`config.mk`:
```
export PLATFORM = ihp-sg13g2
export DESIGN_NAME = battle_turn_ctrl
export DESIGN_NICKNAME = d
export VERILOG_FILES = /design/src/rtl/battle_turn_ctrl.sv
export SDC_FILE = /design/constraint.sdc
export NUM_CORES = 1
export LEC_CHECK = 0
export ABC_CLOCK_PERIOD_IN_PS = 1500
export BUFFER_PORTS_ARGS = -buffer_cell sg13g2_buf_2
export CAP_MARGIN = 20
export CORE_MARGIN = 20
export CORE_UTILIZATION = 51
export CTS_CLUSTER_DIAMETER = 150
export DETAILED_ROUTE_END_ITERATION = 12
export PLACE_DENSITY = 0.78
export SKIP_LAST_GASP = 1
export SYNTH_ARGS = -nofsm -noshare
export SYNTH_HDL_FRONTEND = slang
export SYNTH_SLANG_ARGS = --single-unit
```
`constraint.sdc`:
```
create_clock -name clk -period 1.5 [get_ports clk]
set_clock_uncertainty 0.15 [all_clocks]
set_input_delay 0.15 -clock clk [delete_from_list [all_inputs] [get_ports clk]]
set_output_delay 0.15 -clock clk [all_outputs]
set_load 0.1 [all_outputs]
```
`src/rtl/battle_turn_ctrl.sv`:
```
// Battleship game-flow controller: placement, alternating player/PC turns,
// life checks, per-turn player timeout, extra shot on hit, draw limit and restart.
module battle_turn_ctrl #(
    parameter int TURN_TIMEOUT = 50000000,
    parameter int TIMER_W      = 26,
    parameter int MAX_ROUNDS   = 50,
    parameter int ROUND_W      = 8,
    parameter int FIRST_PLAYER = 0,
    parameter int EXTRA_SHOT   = 1
) (
    input  logic               clk,
    input  logic               reset,
    input  logic               start,
    input  logic               end_move_barcos,
    input  logic               end_move_pc_barcos,
    input  logic               end_attack,
    input  logic               attack_hit,
    input  logic               end_pc_attack,
    input  logic               pc_hit,
    input  logic               dead_pc,
    input  logic               dead_player,
    output logic               en_put_barcos,
    output logic               en_attack,
    output logic               en_check_pc_life,
    output logic               en_pc_attack,
    output logic               en_check_player_life,
    output logic               game_over,
    output logic [1:0]         winner,
    output logic               timeout_pulse,
    output logic [TIMER_W-1:0] timer_left,
    output logic [ROUND_W-1:0] round_count
);

    typedef enum logic [2:0] {
        IDLE      = 3'd0,
        PLACE     = 3'd1,
        P_ATTACK  = 3'd2,
        P_CHECK   = 3'd3,
        PC_ATTACK = 3'd4,
        PC_CHECK  = 3'd5,
        OVER      = 3'd6
    } state_t;

    localparam logic [TIMER_W-1:0] TIMER_LOAD = TIMER_W'(TURN_TIMEOUT);
    localparam logic [ROUND_W-1:0] ROUND_MAX  = ROUND_W'(MAX_ROUNDS);

    state_t             state_q, state_d;
    logic               placeP_q, placeP_d;
    logic               placePc_q, placePc_d;
    logic               hit_q, hit_d;
    logic [TIMER_W-1:0] timer_q, timer_d;
    logic [ROUND_W-1:0] round_q, round_d;
    logic [1:0]         winner_q, winner_d;
    logic               pulse_q, pulse_d;
    logic [ROUND_W-1:0] roundInc;

    assign roundInc = (round_q == {ROUND_W{1'b1}}) ? round_q : round_q + 1'b1;

    always_ff @(posedge clk) begin
        if (!reset) begin
            state_q   <= IDLE;
            placeP_q  <= 1'b0;
            placePc_q <= 1'b0;
            hit_q     <= 1'b0;
            timer_q   <= '0;
            round_q   <= '0;
            winner_q  <= 2'b00;
            pulse_q   <= 1'b0;
        end else begin
            state_q   <= state_d;
            placeP_q  <= placeP_d;
            placePc_q <= placePc_d;
            hit_q     <= hit_d;
            timer_q   <= timer_d;
            round_q   <= round_d;
            winner_q  <= winner_d;
            pulse_q   <= pulse_d;
        end
    end

    always_comb begin
        state_d   = state_q;
        placeP_d  = placeP_q;
        placePc_d = placePc_q;
        hit_d     = hit_q;
        timer_d   = timer_q;
        round_d   = round_q;
        winner_d  = winner_q;
        pulse_d   = 1'b0;

        unique case (state_q)
            IDLE: begin
                if (start) state_d = PLACE;
            end
            PLACE: begin
                placeP_d  = placeP_q | end_move_barcos;
                placePc_d = placePc_q | end_move_pc_barcos;
                if (placeP_d && placePc_d) begin
                    placeP_d  = 1'b0;
                    placePc_d = 1'b0;
                    if (FIRST_PLAYER == 0) begin
                        state_d = P_ATTACK;
                        timer_d = TIMER_LOAD;
                    end else begin
                        state_d = PC_ATTACK;
                    end
                end
            end
            P_ATTACK: begin
                if (timer_q != '0) timer_d = timer_q - 1'b1;
                if (end_attack) begin
                    state_d = P_CHECK;
                    hit_d   = attack_hit;
                end else if (TURN_TIMEOUT != 0 && timer_q == TIMER_W'(1)) begin
                    state_d = PC_ATTACK;
                    pulse_d = 1'b1;
                    if (FIRST_PLAYER != 0) begin
                        round_d = roundInc;
                        if (MAX_ROUNDS != 0 && roundInc == ROUND_MAX) begin
                            state_d  = OVER;
                            winner_d = 2'b11;
                        end
                    end
                end
            end
            P_CHECK: begin
                if (dead_pc) begin
                    state_d  = OVER;
                    winner_d = 2'b01;
                end else if (EXTRA_SHOT != 0 && hit_q) begin
                    state_d = P_ATTACK;
                    timer_d = TIMER_LOAD;
                end else begin
                    state_d = PC_ATTACK;
                    if (FIRST_PLAYER != 0) begin
                        round_d = roundInc;
                        if (MAX_ROUNDS != 0 && roundInc == ROUND_MAX) begin
                            state_d  = OVER;
                            winner_d = 2'b11;
                        end
                    end
                end
            end
            PC_ATTACK: begin
                if (end_pc_attack) begin
                    state_d = PC_CHECK;
                    hit_d   = pc_hit;
                end
            end
            PC_CHECK: begin
                if (dead_player) begin
                    state_d  = OVER;
                    winner_d = 2'b10;
                end else if (EXTRA_SHOT != 0 && hit_q) begin
                    state_d = PC_ATTACK;
                end else begin
                    state_d = P_ATTACK;
                    timer_d = TIMER_LOAD;
                    if (FIRST_PLAYER == 0) begin
                        round_d = roundInc;
                        // A draw ends the game instead of starting the next player turn.
                        if (MAX_ROUNDS != 0 && roundInc == ROUND_MAX) begin
                            state_d  = OVER;
                            winner_d = 2'b11;
                            timer_d  = timer_q;
                        end
                    end
                end
            end
            OVER: begin
                if (start) begin
                    state_d   = IDLE;
                    round_d   = '0;
                    winner_d  = 2'b00;
                    placeP_d  = 1'b0;
                    placePc_d = 1'b0;
                end
            end
            default: state_d = IDLE;
        endcase
    end

    assign en_put_barcos        = (state_q == PLACE);
    assign en_attack            = (state_q == P_ATTACK);
    assign en_check_pc_life     = (state_q == P_CHECK);
    assign en_pc_attack         = (state_q == PC_ATTACK);
    assign en_check_player_life = (state_q == PC_CHECK);
    assign game_over            = (state_q == OVER);
    assign winner               = winner_q;
    assign timeout_pulse        = pulse_q;
    assign timer_left           = timer_q;
    assign round_count          = round_q;

endmodule

```
### Yosys cells after proc, flatten, opt, wreduce, memory -nomap -nowiden

Cells that the tools add are included.
W data, S select, Z words.

* bits in registers: 43
* output and inout port bits: 43

* add/subtract/negate cells: 2
* equal/unequal tests: 24
* mux-type cells: 40
* bitwise operators: 4
* reductions and logical operators: 15

Operators with widths (count)
* $mux W26: 7
* $pmux W26 S4: 1
* $mux W3: 11
* $mux W8: 4
* $eq A26 B1 Y1 const B: 1
* $reduce_bool A26 Y1: 1
* $sub A26 B1 Y26 const B: 1
* $pmux W3 S7: 1
* $ne A2 B2 Y1 const B: 9
* $pmux W8 S2: 1
* $mux W2: 5
* $reduce_and A5 Y1: 2
* $eq A3 B3 Y1 const B: 3
* $add A8 B1 Y8 const B: 1
* $eq A8 B6 Y1 const B: 1
* $eq A8 B8 Y1 const B: 1
* $reduce_and A8 Y1: 1
* $eq A3 B2 Y1 const B: 2
* $mux W1: 6
* $ne A2 B1 Y1 const B: 3
* $ne A3 B2 Y1 const B: 2
* $pmux W1 S2: 3
* $pmux W2 S3: 1
* $reduce_bool A2 Y1: 3
* other kinds (12): 14

### Logic depth before layout (Yosys ltp)

Gate-level depths: netlist of the first run.

* depth after elaboration: 7
* gate-level depth with buffers: 8
* depth with buffers taken out: 6

### Worst setup path after synthesis of the first run

OpenSTA, ideal clock, no wires.

* kind: register -> register
* from: register state_q[1]
* to: register state_q[1]
* library setup time: 0.124 ns
* arrival: 1.596 ns
* required time: 1.226 ns
* setup slack: -0.370 ns
* stages on the path, launching flop included: 7
* clock period less this slack: 1.870 ns
* cell sequence: dfrbpq_1 > buf_1 > nand2b_1 > nor2_1 > a22oi_1 > nor2b_1 > a21oi_1

* longest elaborated chain between the ends: 3
* elaborated cells on any way between the ends: 14
* those cells by class: eq/ne: 11; mux: 1; reduce/logical: 2

RTL lines
* start, declared: line 47 `state_t state_q, state_d;`
* start signal, assigned: line 70 `state_q <= state_d;`
* $eq A3 B1 Y1 *
* net en_put_barcos: line 22 `output logic en_put_barcos,`
* $ne A2 B1 Y1 (no source line)
* $reduce_and A5 Y1 (no source line)

The timed path passes the listed nets; every way through them passes the cells marked *.
A chain may end at the register's enable or synchronous reset.

### Worst setup path after layout of the first run

* from: register timer_q[8] (netlist: timer_left[8])
* to: register timer_q[22] (netlist: timer_left[22])

* longest elaborated chain between the ends: 3
* elaborated cells on any way between the ends: 6
* those cells by class: add/sub: 1; eq/ne: 1; mux: 2; reduce/logical: 2

RTL lines
* start, declared: line 51 `logic [TIMER_W-1:0] timer_q, timer_d;`
* start signal, assigned: line 74 `timer_q <= timer_d;`
* $sub A26 B1 Y26 / $reduce_bool A26 Y1 (equally long branches): line 110 `if (timer_q != '0) timer_d = timer_q - 1'b1;`
* $mux W26 / $ne A2 B1 Y1 (equally long branches)
* $pmux W26 S4 / $reduce_and A8 Y1 (equally long branches)

Parallel ways exist; a longest one is shown, timed or not. The select of a mux whose other input is x is not followed.

==> results.yml, run 1 <==
drt:
  wl_um: 10600
  wl_per_cell_um: 21.7
  num_vias: 2891
  drc: 0
  via_per_inst: 5.91
  dr.first_iter.drc_count: 256
  drtPass1Iterations: 4
  final_antenna_net_count: 0
die:
  start_util_pct: 52.8
  num_rows: 25
  die_area_um2: 18900
  chipHeight_um: 137
  tap_cells: 0
  die_w_um: 137
  fp.coreArea_um2: 9160
  ios: 54
worst_setup_path:
  crit_chain: "nor4_2, buf_2, nand3_1, buf_4, or3_1, or2_1, nor3_1, nor3_2"
  end_kind: "flip-flop"
  cp_slowest_cell: "dfrbpq_2"
  start_kind: "flip-flop"
  rr_worst_depth: 8
  cpPeakStageDelay_ns: 0.19
  cp_top_family: "simple AND/OR/NAND/NOR gates"
  cp_data_required_time_ns: 1.47
  rr_startpoint: "timer_left[8]"
  path_max_fanout: 7
  cp.depth: 8
  arrival_ns: 1.44
  crit_start: "timer_left[8]"
  path_class: "flip-flop to flip-flop"
  crit_buf_inv: 2
cts:
  cts_buffers: 9
  cts.sinks: 43
  root_buffer: "buf_4"
  cts_tree: "built"
  clk_transition_reported_paths_ns: 0.05
  cts-htree-levels: 3
  clk_path_buf_depth: 2
  clk_latency_ns: 0.23
logic_synthesis:
  ys_types: 33
  ys_ff_latch: 43
  synth_top_area_share_pct: 43.6
  yosys_warnings: 1
  yosysSeqAreaShare_pct: 43.6
  synthesis.area_um2: 4840
  synth_top_cells_by_area: "dfrbpq_1 (44%), o21ai_1 (7.3%), a21oi_1 (5.6%), nor2_1 (4.7%), nand2_1 (3.2%)"
  synthCells: 334
  synth_top_area_cell: "dfrbpq_1"
  syn_area_per_cell_um2: 14.5
place:
  dp_hpwl_um: 8330
  numPortBuffers: 53
  gp_congestion: 0.532
hold_path:
  hp-class: "primary input to flip-flop"
  hold_start: "end_move_barcos"
  holdPathStages: 4
sta:
  timing.final.crit_share_pct: 97.9
  drv_fanout: 0
  period_minus_slack_ns: 1.47
  finalHoldViolations: 0
  fmax_ghz: 0.681
  finalSetupViolations: 0
  slew_headroom_pct: 88.5
  slew_viol_final: 0
  setup_tns_ns: 0
  worst_pin_slew_ns: 0.288
  grt_setup_unrepaired: "true"
grt:
  first_global_vias: 2801
  antenna_found_initial: 0
  track_usage_pct: 7.68
  grt_max_degree: 9
  grt_overflow: 0
  grt_pass1_wl_um: 16800
cells_and_area:
  synthToLayoutAreaGrowth_pct: 30.2
  diodes: 0
  drive_gt1_share_pct: 25.6
  nNetsFinal: 496
  fin_util_pct: 68.7
power_and_ir_drop:
  leakage_nw: 205
  vdd_ir_drop_max_uv: 12700
  powerDensity_nw_per_um2: 1030
status:
  status: "finished, final reports clean"
flow_run:
  cap_violations: 0
synthesized netlist by cell type (all sizes together):
library cell  count
dfrbpq           43
a221oi            7
tiehi             1
or3               6
nand4             7
nor4             13
a21oi            30
buf              15
and2              8
a21o              2
nand3b            5
dlygate4sd1       1
inv              26
or2              10
and3              5
o21ai            39
mux2              3
nor2             32
nand2            22
nand2b            7
nor3             17
nor2b            10
a22oi             9
nand3            16
report_power, final:
group / switching, mW / total (mW) / internal, mW
registers: 0.215 / 2.24 / 2.03
clock network: 0.280 / 0.518 / 0.238
logic: 2.49 / 3.72 / 1.23
total: 2.98 / 6.48 / 3.50
logic make-up (layout without fill, tap and decap cells):
family          count (synthesis)  count (layout)  share of synthesized area, %
buf+inv                        42             155                          6.68
simple gates                  158             158                          30.9
other cells                     1              43                         0.150
compound gates                 87              87                          17.6
mux                             3               3                          1.13
flops                          43              43                          43.6
final cells by class:
cell class,count,area (um2)
Timing Repair Buffer,114,1070
Sequential cell,43,2160
Tie cell,43,312
Inverter,26,142
Clock buffer,10,138
Fill cell,500,2870
Clock inverter,5,27.2
Multi-Input combinational cell,248,2450
registers in the layout, indices dropped and copies added, names as in the netlist:
name / flops
round_count: 8
winner: 2
state_q: 3
placePc_q: 1
timer_left: 26
timeout_pulse: 1
hit_q: 1
placeP_q: 1
metal layers:
layer	wire (um)	track usage (%)
Metal5	20	0
Metal4	653	0.123
Metal3	4720	12.2
Metal2	5220	19.3
final timing paths:
kind                          to  slack [ns]
setup reg to reg  timer_left[22]        0.03
hold reg to reg        placePc_q        0.14
hold / removal         placePc_q        0.02
setup / recovery  timer_left[22]        0.03
worst reg2reg max path, stage delays in order (launching register included):
cell and delay [ns]:
dfrbpq_2 0.19, nor4_2 0.13, buf_2 0.12, nand3_1 0.13
buf_4 0.13, or3_1 0.18, or2_1 0.14, nor3_1 0.12
nor3_2 0.06
per-stage QoR:
stage          cell area, um2  worst slack [ns]  cells  power, mW  hold WS, ns
6_report                 6300            0.0309    489       6.48       0.0220
5_1_grt                  6300           -0.0592    489       6.84       0.0158
4_1_cts                  6160           0.00462    479       6.21      0.00850
3_5_place_dp             5950            0.0202    461       5.66        0.132
3_3_place_gp             5950            0.0874    461       5.58        0.126
2_1_floorplan            5210           -0.0592    376       4.79       0.0606
layout by cell type (no fill, tap or decap), types with 2 or more instances in the layout:
cell type,instances
nand3_1,16
or3_2,3
nand2b_1,7
a21oi_1,30
buf_8,2
dfrbpq_2,29
nor4_1,8
or3_1,3
buf_2,59
mux2_1,3
inv_1,31
nand2_1,20
nand4_1,7
dfrbpq_1,14
nor4_2,5
or2_2,2
nand3b_1,5
and2_1,8
a21o_1,2
and3_1,5
dlygate4sd3_1,3
a221oi_1,7
buf_1,45
o21ai_1,39
nor2_2,3
nor3_1,13
buf_4,14
tiehi,43
nor2b_1,9
nor3_2,4
nand2_2,2
or2_1,8
a22oi_1,9
nor2_1,29
what timing repair did:
action                     4_1_cts  5_1_grt
setup buffers                    0       10
resized for setup                0       13
hold endpoints to repair         4        0
setup endpoints to repair        0       31
hold buffers                     3        0
No activity file was read; power rests on OpenSTA's default activity.
==> inputs of run 2 (changes only) <==
--- a/config.mk
+++ b/config.mk
@@ -5,14 +5,15 @@
 export SDC_FILE = /design/constraint.sdc
 export NUM_CORES = 1
 export LEC_CHECK = 0
+export ABC_AREA = 1
 export ABC_CLOCK_PERIOD_IN_PS = 1500
 export BUFFER_PORTS_ARGS = -buffer_cell sg13g2_buf_2
 export CAP_MARGIN = 20
 export CORE_MARGIN = 20
-export CORE_UTILIZATION = 51
+export CORE_UTILIZATION = 30
 export CTS_CLUSTER_DIAMETER = 150
 export DETAILED_ROUTE_END_ITERATION = 12
-export PLACE_DENSITY = 0.78
+export PLACE_DENSITY = 0.49
 export SKIP_LAST_GASP = 1
 export SYNTH_ARGS = -nofsm -noshare
 export SYNTH_HDL_FRONTEND = slang
==> run 2 against run 1 <==
Compared with the run above:
- the run now ends with negative setup slack unresolved
- synthesized cell count increased by 17%
- via count decreased by 0.90%
- utilization decreased by 26 points
- register-to-register slack got worse by 0.04 ns
- worst setup slack got worse by 0.039 ns
- cell area increased by 15%
- flip-flop and latch count unchanged
- sequential share of layout area decreased by 4.7 points
- sequential power about the same
- synthesized area increased by 8.9%
- clock power increased by 5.4%
- critical path type unchanged
==> results.yml, run 2 <==
status:
  status: "complete, but fails checks"
  violations: "negative setup slack"
sta:
  fmax_ghz: 0.663
  finalWorstSetupSlack_ns: -0.00844
  worst_pin_slew_ns: 0.241
  slew_viol_final: 0
  finalSetupViolations: 1
  timing.final.crit_share_pct: 101
  grt_setup_unrepaired: "true"
  finalHoldViolations: 0
  slew_headroom_pct: 90.4
  period_minus_slack_ns: 1.51
  drv_fanout: 0
  hold_ws_ns: 0.0103
logic_synthesis:
  yosys_warnings: 1
  synthCells: 390
  syn_area_per_cell_um2: 13.5
  synthesis.area_um2: 5270
  synth_top_area_cell: "dfrbpq_1"
  synth.most_common_cell: "nand2_1"
  synth.top_cells.by_count: "nand2_1 (67), dfrbpq_1 (43), inv_1 (41), nor2_1 (39), a21oi_1 (36)"
  synth_top_cells_by_area: "dfrbpq_1 (40%), nand2_1 (9.2%), nor2_2 (6.4%), a21oi_1 (6.2%), nor2_1 (5.4%)"
  yosysSeqAreaShare_pct: 40.0
  ys.flop_type: "dfrbpq_1"
  synth_top_area_share_pct: 40.0
  ys_ff_latch: 43
  ys_types: 30
place:
  dp_hpwl_um: 9270
  gp_congestion: 0.512
  placed_area_um2: 6600
  numPortBuffers: 53
  dp.cells: 555
cts:
  cts-htree-levels: 3
  clk_path_buf_depth: 2
  cts.sinks: 43
  clk_latency_ns: 0.24
  root_buffer: "buf_4"
  cts_tree: "built"
  cts_buffers: 9
  clk_transition_reported_paths_ns: 0.05
cells_and_area:
  stdcell_area_um2: 7220
  largest_reg_flops: 26
  fin_cells: 589
  final_common_cell: "buf_1"
  nNetsFinal: 595
  diodes: 0
  synthToLayoutAreaGrowth_pct: 37.1
  drive_gt1_share_pct: 34.0
  layout_common_cells: "buf_1 (87), nand2_1 (53), buf_2 (52)"
grt:
  track_usage_pct: 5.44
  antenna_found_initial: 0
  metal2_usage_pct: 12.7
  gr-usage-metal4_pct: 0
  first_global_vias: 2969
  grt_overflow: 0
  grt_pass1_wl_um: 18200
  use_metal3_pct: 9.41
  grt_max_degree: 9
  grt.busiest_layer: "Metal2"
flow_run:
  cap_violations: 0
worst_setup_path:
  cp_data_required_time_ns: 1.47
  end_kind: "flip-flop"
  arrival_ns: 1.48
  rr_startpoint: "round_count[2]"
  rrSetupSlack_ns: -0.008
  r2r_end: "timer_left[1]"
  path_class: "flip-flop to flip-flop"
  rr_worst_depth: 12
  start_kind: "flip-flop"
  path_max_fanout: 6
drt:
  wl_um: 11700
  drc: 0
  via_per_inst: 4.86
  final_antenna_net_count: 0
  wl_per_cell_um: 19.9
  drtPass1Iterations: 4
  dr.first_iter.drc_count: 92
  num_vias: 2865
power_and_ir_drop:
  pwr-share-seq_pct: 30.2
  p_int_mw: 4.01
  vdd_ir_drop_max_uv: 9660
  clkPwrFrac_pct: 7.4
  p_comb_share_pct: 62.4
  powerDensity_nw_per_um2: 1030
  switchingPower_mw: 3.42
  leakage_nw: 643
  switching_share_pct: 46.0
  design_power_total_mw: 7.43
hold_path:
  hold_start: "end_move_pc_barcos"
  hp-class: "primary input to flip-flop"
  holdPathStages: 4
  whs_endpoint: "placeP_q"
die:
  num_rows: 34
  die_area_um2: 29800
  ios: 54
  tap_cells: 0
  start_util_pct: 31.0
  fp.coreArea_um2: 17000
  die_w_um: 173
  chipHeight_um: 173
run 2: cell types whose count changed in the layout (fill, tap and decap cells not counted), sizes merged, moves of 6 or more:
cell   delta
nand2    +64
buf      +39
nor2     +38
inv      +16
nor4     -12
o21ai    -12
or2      -10
a22oi     -9
a21oi     +6
or3       -6
run 2: worst max-delay path, cell delays in order, from the launching register on:
cell and delay [ns]:
dfrbpq_2 0.20, inv_1 0.05, nor3_2 0.14, xor2_1 0.15, nand2_1 0.09, nor2_2 0.08, nand3_1 0.11, nor2b_2 0.13
buf_8 0.09, buf_16 0.08, nand2_2 0.03, nand2_2 0.05, nor2_2 0.06
run 2: repair_timing:
action,4_1_cts,5_1_grt
gates resized for setup,13,34
hold buffers,4,0
endpoints found under the hold margin,4,0
endpoints found under the setup margin,24,41
pin swaps,10,19
setup buffers,9,6
run 2: worst max-delay path by stage:
stage                         startpoint              to  slack [ns]  cells past startpoint
after floorplan               state_q[2]  timer_left[11]       -0.20                     10
after detailed placement  round_count[0]  timer_left[11]       -0.11                     10
after global placement     timer_left[9]   timer_left[3]       -0.04                     14
after global routing      round_count[1]   timer_left[1]       -0.13                     12
after CTS                 round_count[1]  timer_left[19]       -0.02                     11
final                     round_count[2]   timer_left[1]      -0.008                     12
run 2: metrics by stage:
stage          utilization, %  setup TNS, ns  setup slack (ns)
2_1_floorplan               -          -6.28            -0.204
3_3_place_gp             38.9         -0.427           -0.0362
3_5_place_dp             38.9          -2.01            -0.114
4_1_cts                  41.1        -0.0659           -0.0202
5_1_grt                  42.6          -2.17            -0.128
6_report                 42.6       -0.00844          -0.00844
run 2: per-layer routing:
layer	wire (um)	part of all wire, %
Metal4	104	0.89
Metal5	0	0
Metal3	5300	45
Metal2	6290	54
run 2: cell families after synthesis:
| family | share of synthesized area, % |
|---|---|
| AO/OA/AOI/OAI | 12.2 |
| XOR/XNOR | 1.38 |
| buffers and inverters | 8.16 |
| flip-flops | 40.0 |
| other | 0.138 |
| AND/OR/NAND/NOR | 38.2 |
run 2: power groups by stage:
| stage | Clock, mW | Combinational [mW] | Sequential (mW) |
|---|---|---|---|
| 6_report | 0.546 | 4.64 | 2.24 |
| 4_1_cts | 0.582 | 4.33 | 2.24 |
| 5_1_grt | 0.629 | 5.01 | 2.27 |
| 3_3_place_gp | 0 | 4.10 | 2.26 |
| 2_1_floorplan | 0 | 2.20 | 3.32 |
| 3_5_place_dp | 0 | 4.11 | 2.27 |
run 2: cell type report:
cell class / count / area, um2
Tie cell: 43 / 312
Sequential cell: 43 / 2140
Fill cell: 1094 / 9740
Inverter: 42 / 249
Multi-Input combinational cell: 292 / 2860
Timing Repair Buffer: 153 / 1490
Clock inverter: 5 / 27.2
Clock buffer: 11 / 145
==> inputs of run 3 (changes only) <==
--- a/config.mk
+++ b/config.mk
@@ -7,13 +7,14 @@
 export LEC_CHECK = 0
 export ABC_AREA = 1
 export ABC_CLOCK_PERIOD_IN_PS = 1500
-export BUFFER_PORTS_ARGS = -buffer_cell sg13g2_buf_2
 export CAP_MARGIN = 20
 export CORE_MARGIN = 20
 export CORE_UTILIZATION = 30
 export CTS_CLUSTER_DIAMETER = 150
 export DETAILED_ROUTE_END_ITERATION = 12
-export PLACE_DENSITY = 0.49
+export DONT_BUFFER_PORTS = 1
+export GPL_ROUTABILITY_DRIVEN = 0
+export PLACE_DENSITY = 0.46
 export SKIP_LAST_GASP = 1
 export SYNTH_ARGS = -nofsm -noshare
 export SYNTH_HDL_FRONTEND = slang
==> run 3 against run 2 <==
Compared with the run above:
- the flow finishes with violations (negative hold slack, negative setup slack)
- cell area down 5.7%
- die area unchanged
- cell count shrank 5.9%
- utilization down 2.4 points
- critical path depth up 1
- via count fell by 1.5%
- fmax shrank 4.1%
- worst setup slack got worse by 0.064 ns
- combinational power fell by 5.0%
- global-route usage is 0.36 points higher
- largest cell class unchanged
- highest routed layer unchanged
==> results.yml, run 3 (synthesized netlist as in run 2, its figures left out) <==
drt:
  via_per_inst: 5.09
  wl_um: 12100
  wl_per_cell_um: 21.8
  dr.first_iter.drc_count: 80
  num_vias: 2822
  drc: 0
  drtPass1Iterations: 4
  final_antenna_net_count: 0
grt:
  grt_max_degree: 25
  metal2_usage_pct: 13.9
  grt_overflow: 0
  gr-usage-metal4_pct: 0.0155
  grt_pass1_wl_um: 19200
  track_usage_pct: 5.80
  antenna_found_initial: 0
  grt.busiest_layer: "Metal2"
  use_metal3_pct: 9.75
  first_global_vias: 3063
worst_setup_path:
  crit_chain: "nand2_2, nor3_2, xor2_1, buf_2, nand2_2, nor2_2, nand3_1, nor2b_2, buf_8, buf_1, nand2_2, nand2_2, nor2_2"
  cp_top_family: "simple AND/OR/NAND/NOR gates"
  crit_path_frequent_cell: "nand2_2"
  end_kind: "flip-flop"
  crit_start: "round_count[1]"
  path_max_fanout: 7
  cpPeakStageDelay_ns: 0.20
  cp_data_required_time_ns: 1.46
  start_kind: "flip-flop"
  rr_startpoint: "round_count[1]"
  crit_buf_inv: 3
  arrival_ns: 1.53
  cp_slowest_cell: "dfrbpq_2"
  path_class: "flip-flop to flip-flop"
power_and_ir_drop:
  clkPwrFrac_pct: 7.5
  vdd_ir_drop_max_uv: 20100
  switchingPower_mw: 3.37
  leakage_nw: 656
  design_power_total_mw: 7.19
  p_int_mw: 3.82
  powerDensity_nw_per_um2: 1060
  pwr-share-seq_pct: 31.1
  switching_share_pct: 46.9
  p_comb_share_pct: 61.4
cts:
  cts-htree-levels: 3
  root_buffer: "buf_4"
  cts_buffers: 9
  cts_hold_buffers: 4
  clk_latency_ns: 0.24
  clk_path_buf_depth: 2
  cts_tree: "built"
  cts.sinks: 43
  clk_transition_reported_paths_ns: 0.05
sta:
  hold_ws_ns: -0.137
  finalWorstSetupSlack_ns: -0.0729
  finalHoldViolations: 25
  finalSetupViolations: 23
  fmax_ghz: 0.636
  slew_viol_final: 0
  drv_fanout: 0
  grt_setup_unrepaired: "true"
  timing.final.crit_share_pct: 105
  worst_pin_slew_ns: 0.546
  period_minus_slack_ns: 1.57
  slew_headroom_pct: 78.2
cells_and_area:
  nNetsFinal: 560
  drive_gt1_share_pct: 26.7
  regArea_um2: 2140
  stdcell_area_um2: 6810
  layout_common_cells: "buf_1 (98), nand2_1 (61), tiehi (43)"
  largest_reg_flops: 26
  diodes: 0
  synthToLayoutAreaGrowth_pct: 29.3
  final_common_cell: "buf_1"
  multi_input_area_um2: 2830
  fin_util_pct: 40.1
  fillers: 1130
place:
  placed_area_um2: 6230
  numPortBuffers: 0
  pre_cts_slack_ns: -0.0896
  dp_hpwl_um: 9460
die:
  start_util_pct: 31.0
  num_rows: 34
  chipHeight_um: 173
  tap_cells: 0
  fp.coreArea_um2: 17000
  die_w_um: 173
  ios: 54
  die_area_um2: 29800
flow_run:
  cap_violations: 0
status:
  violations: "negative hold slack, negative setup slack"
  status: "complete, but fails checks"
hold_path:
  hold_start: "reset"
  hp-class: "primary input to flip-flop"
[run 3: cell count changes in the layout (fill, tap and decap cells not counted), moves of 5 or more]
cell     change
buf_1       +11
nand2_2      -8
nor2_2       -5
buf_2       -42
nor2_1       +5
nand2_1      +8
[run 3: worst register-to-register path: cells and delay by family, from the launching register on]
| family | cells | stage delay (ns) |
|---|---|---|
| AND/OR/NAND/NOR | 9 | 0.66 |
| buffers and inverters | 3 | 0.28 |
| flip-flops | 1 | 0.20 |
| XOR/XNOR | 1 | 0.16 |
[run 3: timing repair]
action / in CTS / in global routing
hold endpoints to repair: 25 / 23
pin swaps: 10 / 8
endpoints found under the setup margin: 24 / 39
setup buffers: 28 / 9
resized for setup: 8 / 20
[run 3: path summary, 6_finish.rpt]
path	end	depth (start not counted)	slack, ns
hold / removal	state_q[2]	2	-0.14
setup / recovery	timer_left[18]	13	-0.07
setup reg to reg	timer_left[18]	13	-0.07
hold reg to reg	winner[1]	2	0.15
[run 3: cell type report]
| class | instances | area share (%) |
|---|---|---|
| multi-input combinational | 292 | 41.6 |
| sequential | 43 | 31.4 |
| timing repair buffer | 118 | 16.1 |
| tie | 43 | 4.58 |
| inverter | 42 | 3.73 |
| clock buffer | 11 | 2.13 |
| clock inverter | 5 | 0.400 |
[run 3: routing by layer]
metal   vias to the layer above  share of wire [%]  wire length, um
Metal2                     1232                 54             6550
Metal3                       21                 45             5430
Metal1                     1569                  -                -
Metal5                        -                  0                0
Metal4                        0               0.62               75
[run 3: power by group through the flow]
stage | Combinational [mW] | Clock, mW | Sequential [mW]
after floorplan | 2.20 | 0 | 3.32
after global placement | 4.10 | 0 | 2.26
after detailed placement | 4.13 | 0 | 2.26
after CTS | 4.28 | 0.572 | 2.24
after global routing | 4.79 | 0.619 | 2.27
final | 4.41 | 0.539 | 2.24
[run 3: through the flow]
stage / instances / setup TNS [ns]
6_report: 554 / -1.26
5_1_grt: 554 / -5.24
4_1_cts: 554 / -0.541
3_5_place_dp: 508 / -1.13
3_3_place_gp: 508 / -0.424
2_1_floorplan: 432 / -6.28
